===== config.mk =====
export PLATFORM = ihp-sg13g2
export DESIGN_NAME = byte_serial_logic_unit
export DESIGN_NICKNAME = d
export VERILOG_FILES = /design/src/rtl/byte_serial_logic_unit.sv
export SDC_FILE = /design/constraint.sdc
export NUM_CORES = 1
export LEC_CHECK = 0
export BUFFER_PORTS_ARGS = -buffer_cell sg13g2_buf_2
export CORE_MARGIN = 35
export CORE_UTILIZATION = 55
export CTS_BUF_LIST = sg13g2_buf_16
export DETAILED_ROUTE_END_ITERATION = 7
export PLACE_DENSITY = 0.77
export SLEW_MARGIN = 20
export SYNTH_ARGS = -nofsm -noshare
export SYNTH_HDL_FRONTEND = slang
export SYNTH_SLANG_ARGS = --single-unit

===== constraint.sdc =====
create_clock -name clk -period 1.7 [get_ports clk]
set_input_delay 0.51 -clock clk [delete_from_list [all_inputs] [get_ports clk]]
set_output_delay 0.51 -clock clk [all_outputs]
set_load 0.02 [all_outputs]

===== src/rtl/byte_serial_logic_unit.sv =====
// byte_serial_logic_unit
// Multi-cycle bitwise logic unit (AND/OR/XOR/NOR) for the ALU path.
// Evaluates one 8-bit lane per clock, LSB lane first, then holds the
// assembled result and zero flag until the consumer takes them.

module byte_serial_logic_unit #(
  parameter int WIDTH = 32
) (
  input  logic             clk,
  input  logic             rst_n,
  input  logic             in_valid,
  output logic             in_ready,
  input  logic [1:0]       op,
  input  logic [WIDTH-1:0] a,
  input  logic [WIDTH-1:0] b,
  output logic             out_valid,
  input  logic             out_ready,
  output logic [WIDTH-1:0] result,
  output logic             zero
);

  localparam int LANES = WIDTH / 8;
  localparam int CNT_W = (LANES > 1) ? $clog2(LANES) : 1;

  typedef enum logic [1:0] {
    IDLE = 2'd0,
    RUN  = 2'd1,
    DONE = 2'd2
  } state_t;

  state_t             state_q, state_d;
  logic [CNT_W-1:0]   cnt_q, cnt_d;
  logic [WIDTH-1:0]   a_q, a_d;
  logic [WIDTH-1:0]   b_q, b_d;
  logic [1:0]         op_q, op_d;
  logic [WIDTH-1:0]   result_q, result_d;
  logic               zero_q, zero_d;

  // One lane of the selected bitwise operation; lanes never interact.
  function automatic logic [7:0] lane_op(input logic [1:0] op_sel,
                                         input logic [7:0] x,
                                         input logic [7:0] y);
    logic [7:0] r;
    case (op_sel)
      2'b00:   r = x & y;
      2'b01:   r = x | y;
      2'b10:   r = x ^ y;
      default: r = ~(x | y);
    endcase
    return r;
  endfunction

  // Next-state logic: accept in IDLE, one lane per RUN cycle, hold in DONE.
  always_comb begin
    state_d  = state_q;
    cnt_d    = cnt_q;
    a_d      = a_q;
    b_d      = b_q;
    op_d     = op_q;
    result_d = result_q;
    zero_d   = zero_q;
    case (state_q)
      IDLE: begin
        if (in_valid) begin
          a_d      = a;
          b_d      = b;
          op_d     = op;
          cnt_d    = '0;
          result_d = '0;
          zero_d   = 1'b0;
          state_d  = RUN;
        end
      end
      RUN: begin
        for (int k = 0; k < LANES; k++) begin
          if (cnt_q == CNT_W'(k)) begin
            result_d[8*k +: 8] = lane_op(op_q, a_q[8*k +: 8], b_q[8*k +: 8]);
          end
        end
        if (cnt_q == CNT_W'(LANES - 1)) begin
          zero_d  = (result_d == '0);
          state_d = DONE;
        end else begin
          cnt_d = cnt_q + CNT_W'(1);
        end
      end
      DONE: begin
        if (out_ready) begin
          state_d = IDLE;
        end
      end
      default: state_d = IDLE;
    endcase
  end

  // State and datapath registers, cleared asynchronously on reset.
  always_ff @(posedge clk or negedge rst_n) begin
    if (!rst_n) begin
      state_q  <= IDLE;
      cnt_q    <= '0;
      a_q      <= '0;
      b_q      <= '0;
      op_q     <= '0;
      result_q <= '0;
      zero_q   <= 1'b0;
    end else begin
      state_q  <= state_d;
      cnt_q    <= cnt_d;
      a_q      <= a_d;
      b_q      <= b_d;
      op_q     <= op_d;
      result_q <= result_d;
      zero_q   <= zero_d;
    end
  end

  assign in_ready  = (state_q == IDLE);
  assign out_valid = (state_q == DONE);
  assign result    = result_q;
  assign zero      = zero_q;

endmodule

==> results of run 1 <==
==> path summary, 6_finish.rpt <==
| path | startpoint | depth (start not counted) | end | slack, ps |
|---|---|---|---|---|
| worst max-delay path | op_q[0]$_DFFE_PN0P_ | 10 | zero$_DFFE_PN0P_ | 60 |
| worst min-delay path | result[30]$_DFFE_PN0P_ | 2 | result[30]$_DFFE_PN0P_ | 290 |
| worst max register to register | op_q[0]$_DFFE_PN0P_ | 10 | zero$_DFFE_PN0P_ | 60 |
| worst min register to register | result[30]$_DFFE_PN0P_ | 2 | result[30]$_DFFE_PN0P_ | 290 |
| max in group asynchronous | rst_n | 3 | a_q[11]$_DFFE_PN0P_ | 710 |
| min in group asynchronous | rst_n | 1 | b_q[1]$_DFFE_PN0P_ | 540 |
==> where the power goes <==
part	internal (W)	total [W]	switching [W]
Combinational	0.00217	0.00468	0.00251
Clock	0.00146	0.00219	0.000731
Sequential	0.00480	0.00558	0.000774
==> layout by cell type, fill, tap and decap left out, types with 2 or more instances in the layout <==
cell and instances:
sg13g2_a21o_1 8, sg13g2_a21oi_1 42, sg13g2_a221oi_1 10, sg13g2_a22oi_1 36
sg13g2_and2_1 17, sg13g2_and3_1 5, sg13g2_buf_1 63, sg13g2_buf_16 17
sg13g2_buf_2 113, sg13g2_buf_8 3, sg13g2_dfrbpq_1 103, sg13g2_inv_1 24
sg13g2_mux2_1 74, sg13g2_nand2_1 37, sg13g2_nand2b_1 21, sg13g2_nand3_1 13
sg13g2_nand4_1 7, sg13g2_nor2_1 33, sg13g2_nor2_2 3, sg13g2_nor2b_1 15
sg13g2_nor3_1 3, sg13g2_nor4_1 2, sg13g2_o21ai_1 54, sg13g2_or2_1 5
sg13g2_or4_1 2, sg13g2_xnor2_1 3, sg13g2_xor2_1 29
==> repair_timing <==
action,4_1_cts,5_1_grt
pin swaps,4,4
setup endpoints to repair,1,1
gates resized for setup,1,4
gates cloned,0,0
setup buffers,2,0
==> worst min-delay path, stage by stage (launching register included) <==
cell and delay (ps):
sg13g2_dfrbpq_1 170, sg13g2_nand2_1 40, sg13g2_o21ai_1 40
==> per-layer routing <==
layer | routed length (µm) | vias up | global-route usage, %
Metal1 | - | 2449 | -
Metal2 | 12300 | 2327 | 18.7
Metal3 | 10800 | 227 | 11.8
Metal4 | 1220 | 5 | 0.0716
Metal5 | 27 | - | 0
==> cells by family after synthesis <==
logic type,synth area share [%]
AOI/OAI and AO/OA,14.6
xor gates and xnor gates,4.50
buffers and inverters,5.06
DFF,48.9
muxes,13.0
and+or+nand+nor,14.0
==> metrics by stage <==
stage	setup TNS (ps)	instance area [µm²]	worst slack (ps)
floorplan	0	10300	318
global placement	0	11400	62.3
detailed placement	-20.7	11400	-20.7
CTS	0	12300	28.8
global route	0	12300	6.89
finish	0	12300	63.9
==> registers in the layout (all words and copies together), names as in the netlist <==
name	count
a_q	32
b_q	32
cnt_q	2
op_q	2
result	32
state_q	2
zero	1
==> area by class of cell <==
cell class | count | share of cell area [%]
clock inverters | 9 | 0.400
multi-input cells | 422 | 38.8
clock buffers | 17 | 6.29
inverters | 15 | 0.666
flip-flops and latches | 103 | 41.2
repair buffers | 179 | 12.7
==> results.sh, run 1 <==
export IMPL_status="complete, but fails checks"
export IMPL_violated_checks="fanout limit"
export IMPL_cpLargestDelayFamily="simple AND/OR/NAND/NOR gates"
export IMPL_std_cell_rows=35
export IMPL_antenna_violations_before_repair=0
export IMPL_footprint_of_the_multi_input_gates_um2=4760
export IMPL_synthDistinctLibCells=31
export IMPL_cts_inserted_buffers=17
export IMPL_clkLatencyLatePin_ps=220
export IMPL_fp_coreArea_um2=18100
export IMPL_vdd_ir_drop_worst_mv=16.6
export IMPL_die_h_um=207
export IMPL_root_buffer_cell="sg13g2_buf_16"
export IMPL_setup_worst_path_start_class="register"
export IMPL_synth_most_common_cell="sg13g2_dfrbpq_1"
export IMPL_worst_pin_slew_ps=411
export IMPL_initial_utilization_pct=57.1
export IMPL_final_antenna_net_count=0
export IMPL_criticalPathCategory="reg2reg"
export IMPL_final_max_slew_violation_count=0
export IMPL_final_instance_count_excl_fill=745
export IMPL_grt_setup_unrepaired="no"
export IMPL_drt_pass1_iter_count=5
export IMPL_tcrit_tclk_final_pct=96.2
export IMPL_post_route_cells_drive_above_1_share_pct=18.4
export IMPL_cts_clk_slew_worst_paths_ps=30
export IMPL_worstPathArrival_ps=1720
export IMPL_drv_cap=0
export IMPL_final_util_pct=67.7
export IMPL_timing_hold_violations_final=0
export IMPL_dr_total_vias=5008
export IMPL_clock_skew_final_ps=7.94
export IMPL_cts_tree="built"
export IMPL_cts_htree_levels=4
export IMPL_synth_cell_area_um2=10300
export IMPL_clockBufferDepth=2
export IMPL_layout_min_cycle_time_ps=1640
export IMPL_nNetsFinal=808
export IMPL_yosys_warnings=1
export IMPL_fanout_violations=1
export IMPL_drt_iter0_markers=280
export IMPL_place_gp_congestion=0.532
export IMPL_tap_cells=0
export IMPL_synthFlopType="sg13g2_dfrbpq_1"
export IMPL_drt_vias_per_instance=6.72
export IMPL_die_area_um2=42900
export IMPL_synth_seq_cells=103
export IMPL_globalRouteTotalUtil_pct=7.47
export IMPL_path_max_fanout=7
export IMPL_grt_pass1_wl_mm=36.1
export IMPL_syn_area_per_cell_um2=18.0
export IMPL_sequential_cell_area_um2=5050
export IMPL_detail_route_drc_violations=0
export IMPL_floorplan_io_pins=105
export IMPL_die_width_um=207
export IMPL_cts_sinks=103
export IMPL_worstPathBufferInverterCount=3
export IMPL_count_of_hold_fix_buffers_inserted_at_cts=0
export IMPL_areaGrowthSynthToFinish_pct=18.7
export IMPL_place_detailed_hpwl_mm=19.6
export IMPL_fillcell_total=850
export IMPL_holdCritPathClass="reg2reg"
export IMPL_grt_start_max_net_pins=17
export IMPL_main_area_contributors_after_synthesis="sg13g2_dfrbpq_1, sg13g2_mux2_1, sg13g2_o21ai_1"
export IMPL_timing_final_setup_violations=0
export IMPL_first_global_vias=4970
export IMPL_leading_cell_types_by_count_after_synthesis="sg13g2_dfrbpq_1, sg13g2_mux2_1, sg13g2_o21ai_1"
export IMPL_syn_instance_count=573
export IMPL_fmax_mhz=611
export IMPL_route_detailed_wl_per_inst_um=32.7
export IMPL_crit_slowest_cell="sg13g2_or4_1"
export IMPL_p_per_area_nw_per_um2=1020
export IMPL_sequential_fraction_of_the_synthesis_area_pct=48.9
export IMPL_worst_hold_slack_ps=290
export IMPL_synth_largest_type_area_fraction_pct=48.9
export IMPL_n_antenna_cell=0
export IMPL_worst_path_largest_cell_delay_ps=250
export IMPL_gr_total_overflow=0
export IMPL_cp_required_ps=1780
export IMPL_totalPowerFinal_w=0.0125
export IMPL_chain_of_cells_forming_the_critical_path="buf_8 > buf_2 > buf_2 > nor2_1 > a21oi_1 > a22oi_1 > o21ai_1 > nand4_1 > or4_1 > o21ai_1"
export IMPL_cell_type_contributing_the_most_total_cell_area_after_synthesis="sg13g2_dfrbpq_1"
export IMPL_worstSetupEndpointType="register"
export IMPL_timing_max_slew_rel_slack_pct=83.6
export IMPL_synth_net_count=643
export IMPL_placed_cells_incl_taps=717
export IMPL_p_leak_nw=452
export IMPL_totalWireLength_mm=24.4
export IMPL_total_of_buffers_placed_on_input_and_output_ports=104
(Power assumes the default switching activity.)
==> inputs of run 2 (changes only) <==
--- a/config.mk
+++ b/config.mk
@@ -6,7 +6,6 @@
 export NUM_CORES = 1
 export LEC_CHECK = 0
 export BUFFER_PORTS_ARGS = -buffer_cell sg13g2_buf_2
-export CORE_MARGIN = 35
 export CORE_UTILIZATION = 55
 export CTS_BUF_LIST = sg13g2_buf_16
 export DETAILED_ROUTE_END_ITERATION = 7
==> run 2 against run 1 <==
Effect of this change:
- the run still ends with fanout limit unresolved
- via count fell by 2.0%
- fmax rose by 1.5%
- critical path depth did not move
- clock power barely moved
- hold slack got worse by 7.2 ps
- cell count rose by 1.1%
- design area rose by 0.70%
- first-iteration DRC count rose by 17%
- non-clock buffer count rose by 8
- core utilization rose by 0.71 points
- global-route usage rose by 2.5 points
- register-to-register slack improved by 20 ps
- critical path type unchanged
- critical endpoint unchanged
==> results.sh, run 2 (synthesized netlist as in run 1, its figures left out) <==
export IMPL_clkLatencyLatePin_ps=220
export IMPL_r2r_endpoint="zero$_DFFE_PN0P_"
export IMPL_root_buffer_cell="sg13g2_buf_16"
export IMPL_mostFrequentLayoutCell="sg13g2_buf_2"
export IMPL_fp_coreArea_um2=18000
export IMPL_cts_clk_slew_worst_paths_ps=30
export IMPL_tcrit_tclk_final_pct=94.8
export IMPL_final_max_slew_violation_count=0
export IMPL_clock_skew_final_ps=4.39
export IMPL_final_util_pct=68.5
export IMPL_path_max_fanout=8
export IMPL_violated_checks="fanout limit"
export IMPL_setup_worst_path_start_class="register"
export IMPL_setup_slack_of_the_most_critical_reg_to_reg_path_ps=90
export IMPL_worst_pin_slew_ps=350
export IMPL_layout_min_cycle_time_ps=1610
export IMPL_final_standard_cell_area_without_fillers_um2=12300
export IMPL_drt_iter0_markers=327
export IMPL_cp_required_ps=1790
export IMPL_detail_route_drc_violations=0
export IMPL_areaGrowthSynthToFinish_pct=19.6
export IMPL_most_common_layout_cells="sg13g2_buf_2, sg13g2_dfrbpq_1, sg13g2_mux2_1"
export IMPL_first_global_vias=4905
export IMPL_die_area_um2=29600
export IMPL_globalRouteTotalUtil_pct=9.99
export IMPL_setup_worst_path_end="zero$_DFFE_PN0P_"
export IMPL_p_per_area_nw_per_um2=1000
export IMPL_timing_final_setup_violations=0
export IMPL_dr_total_vias=4907
export IMPL_r2r_start="op_q[0]$_DFFE_PN0P_"
export IMPL_die_width_um=172
export IMPL_worstPathArrival_ps=1700
export IMPL_count_of_hold_fix_buffers_inserted_at_cts=0
export IMPL_holdCritPathClass="reg2reg"
export IMPL_grt_setup_unrepaired="no"
export IMPL_crit_start="op_q[0]$_DFFE_PN0P_"
export IMPL_tap_cells=0
export IMPL_fanout_violations=1
export IMPL_worst_r2r_path_depth=10
export IMPL_cts_tree="built"
export IMPL_grt_start_max_net_pins=17
export IMPL_post_route_cells_drive_above_1_share_pct=19.4
export IMPL_totalNegativeSetupSlack_ps=0
export IMPL_place_detailed_hpwl_mm=17.1
export IMPL_fmax_mhz=620
export IMPL_vdd_ir_drop_worst_mv=22.5
export IMPL_final_antenna_net_count=0
export IMPL_timing_max_slew_rel_slack_pct=86.0
export IMPL_worstSetupEndpointType="register"
export IMPL_drv_cap=0
export IMPL_cts_sinks=103
export IMPL_route_detailed_wl_per_inst_um=28.6
export IMPL_totalWireLength_mm=21.5
export IMPL_nNetsFinal=816
export IMPL_clockBufferDepth=2
export IMPL_status="complete, but fails checks"
export IMPL_initial_utilization_pct=57.3
export IMPL_cts_htree_levels=4
export IMPL_timing_hold_violations_final=0
export IMPL_floorplan_io_pins=105
export IMPL_placed_cells_incl_taps=726
export IMPL_std_cell_rows=35
export IMPL_p_leak_nw=442
export IMPL_total_of_buffers_placed_on_input_and_output_ports=104
export IMPL_grt_pass1_wl_mm=33.4
export IMPL_criticalPathCategory="reg2reg"
export IMPL_cts_inserted_buffers=17
export IMPL_dpl_instance_area_um2=11500
export IMPL_gr_total_overflow=0
export IMPL_drt_vias_per_instance=6.52
export IMPL_die_h_um=172
export IMPL_final_instance_count_excl_fill=753
export IMPL_antenna_violations_before_repair=0
export IMPL_n_antenna_cell=0
export IMPL_min_delay_start="result[30]$_DFFE_PN0P_"
export IMPL_drt_pass1_iter_count=4
export IMPL_place_gp_congestion=0.527
## run 2: cell type report
| cell class | count | area [µm²] |
|---|---|---|
| repair buffers | 187 | 1640 |
| clock buffers | 17 | 771 |
| fillers | 863 | 5690 |
| inverters | 15 | 81.6 |
| flip-flops and latches | 103 | 5050 |
| clock inverters | 9 | 49.0 |
| multi-input cells | 422 | 4760 |
## run 2: metrics by stage
| step | total power [W] | setup WS (ps) | hold WS [ps] |
|---|---|---|---|
| detailed placement | 0.0101 | 110 | 280 |
| floorplan | 0.00888 | 318 | 310 |
| global route | 0.0131 | 2.38 | 315 |
| CTS | 0.0124 | 77.9 | 288 |
| finish | 0.0124 | 87.8 | 283 |
| global placement | 0.00995 | 192 | 277 |
## run 2: layer usage
| metal | vias up | routed length, µm | track usage (%) | part of all wire [%] |
|---|---|---|---|---|
| Metal1 | 2481 | - | - | - |
| Metal2 | 2260 | 11200 | 25.8 | 52 |
| Metal3 | 158 | 9330 | 15.2 | 43 |
| Metal4 | 8 | 915 | 0.153 | 4.2 |
| Metal5 | - | 56 | 0 | 0.26 |
## run 2: worst min path at each step
| stage | cells past startpoint | endpoint |
|---|---|---|
| CTS | 2 | result[30]$_DFFE_PN0P_ |
| global route | 2 | zero$_DFFE_PN0P_ |
| floorplan | 1 | a_q[15]$_DFFE_PN0P_ |
| detailed placement | 2 | result[30]$_DFFE_PN0P_ |
| finish | 2 | result[30]$_DFFE_PN0P_ |
| global placement | 2 | result[30]$_DFFE_PN0P_ |
## run 2: power breakdown
| part | internal, W | switching (W) |
|---|---|---|
| clock network | 0.00146 | 0.000721 |
| logic | 0.00224 | 0.00241 |
| registers | 0.00480 | 0.000772 |
## run 2: worst max-delay path: stages, from the launching register on
cell,delay [ps]
sg13g2_dfrbpq_1,210
sg13g2_buf_1,90
sg13g2_buf_2,90
sg13g2_buf_2,140
sg13g2_nor2b_1,100
sg13g2_a22oi_1,140
sg13g2_nand3_1,110
sg13g2_a22oi_1,110
sg13g2_nand4_1,190
sg13g2_or4_1,220
sg13g2_o21ai_1,90
## run 2: repair_timing
item	CTS	global route
setup buffers	0	1
gates resized for setup	0	4
endpoints found under the setup margin	0	1
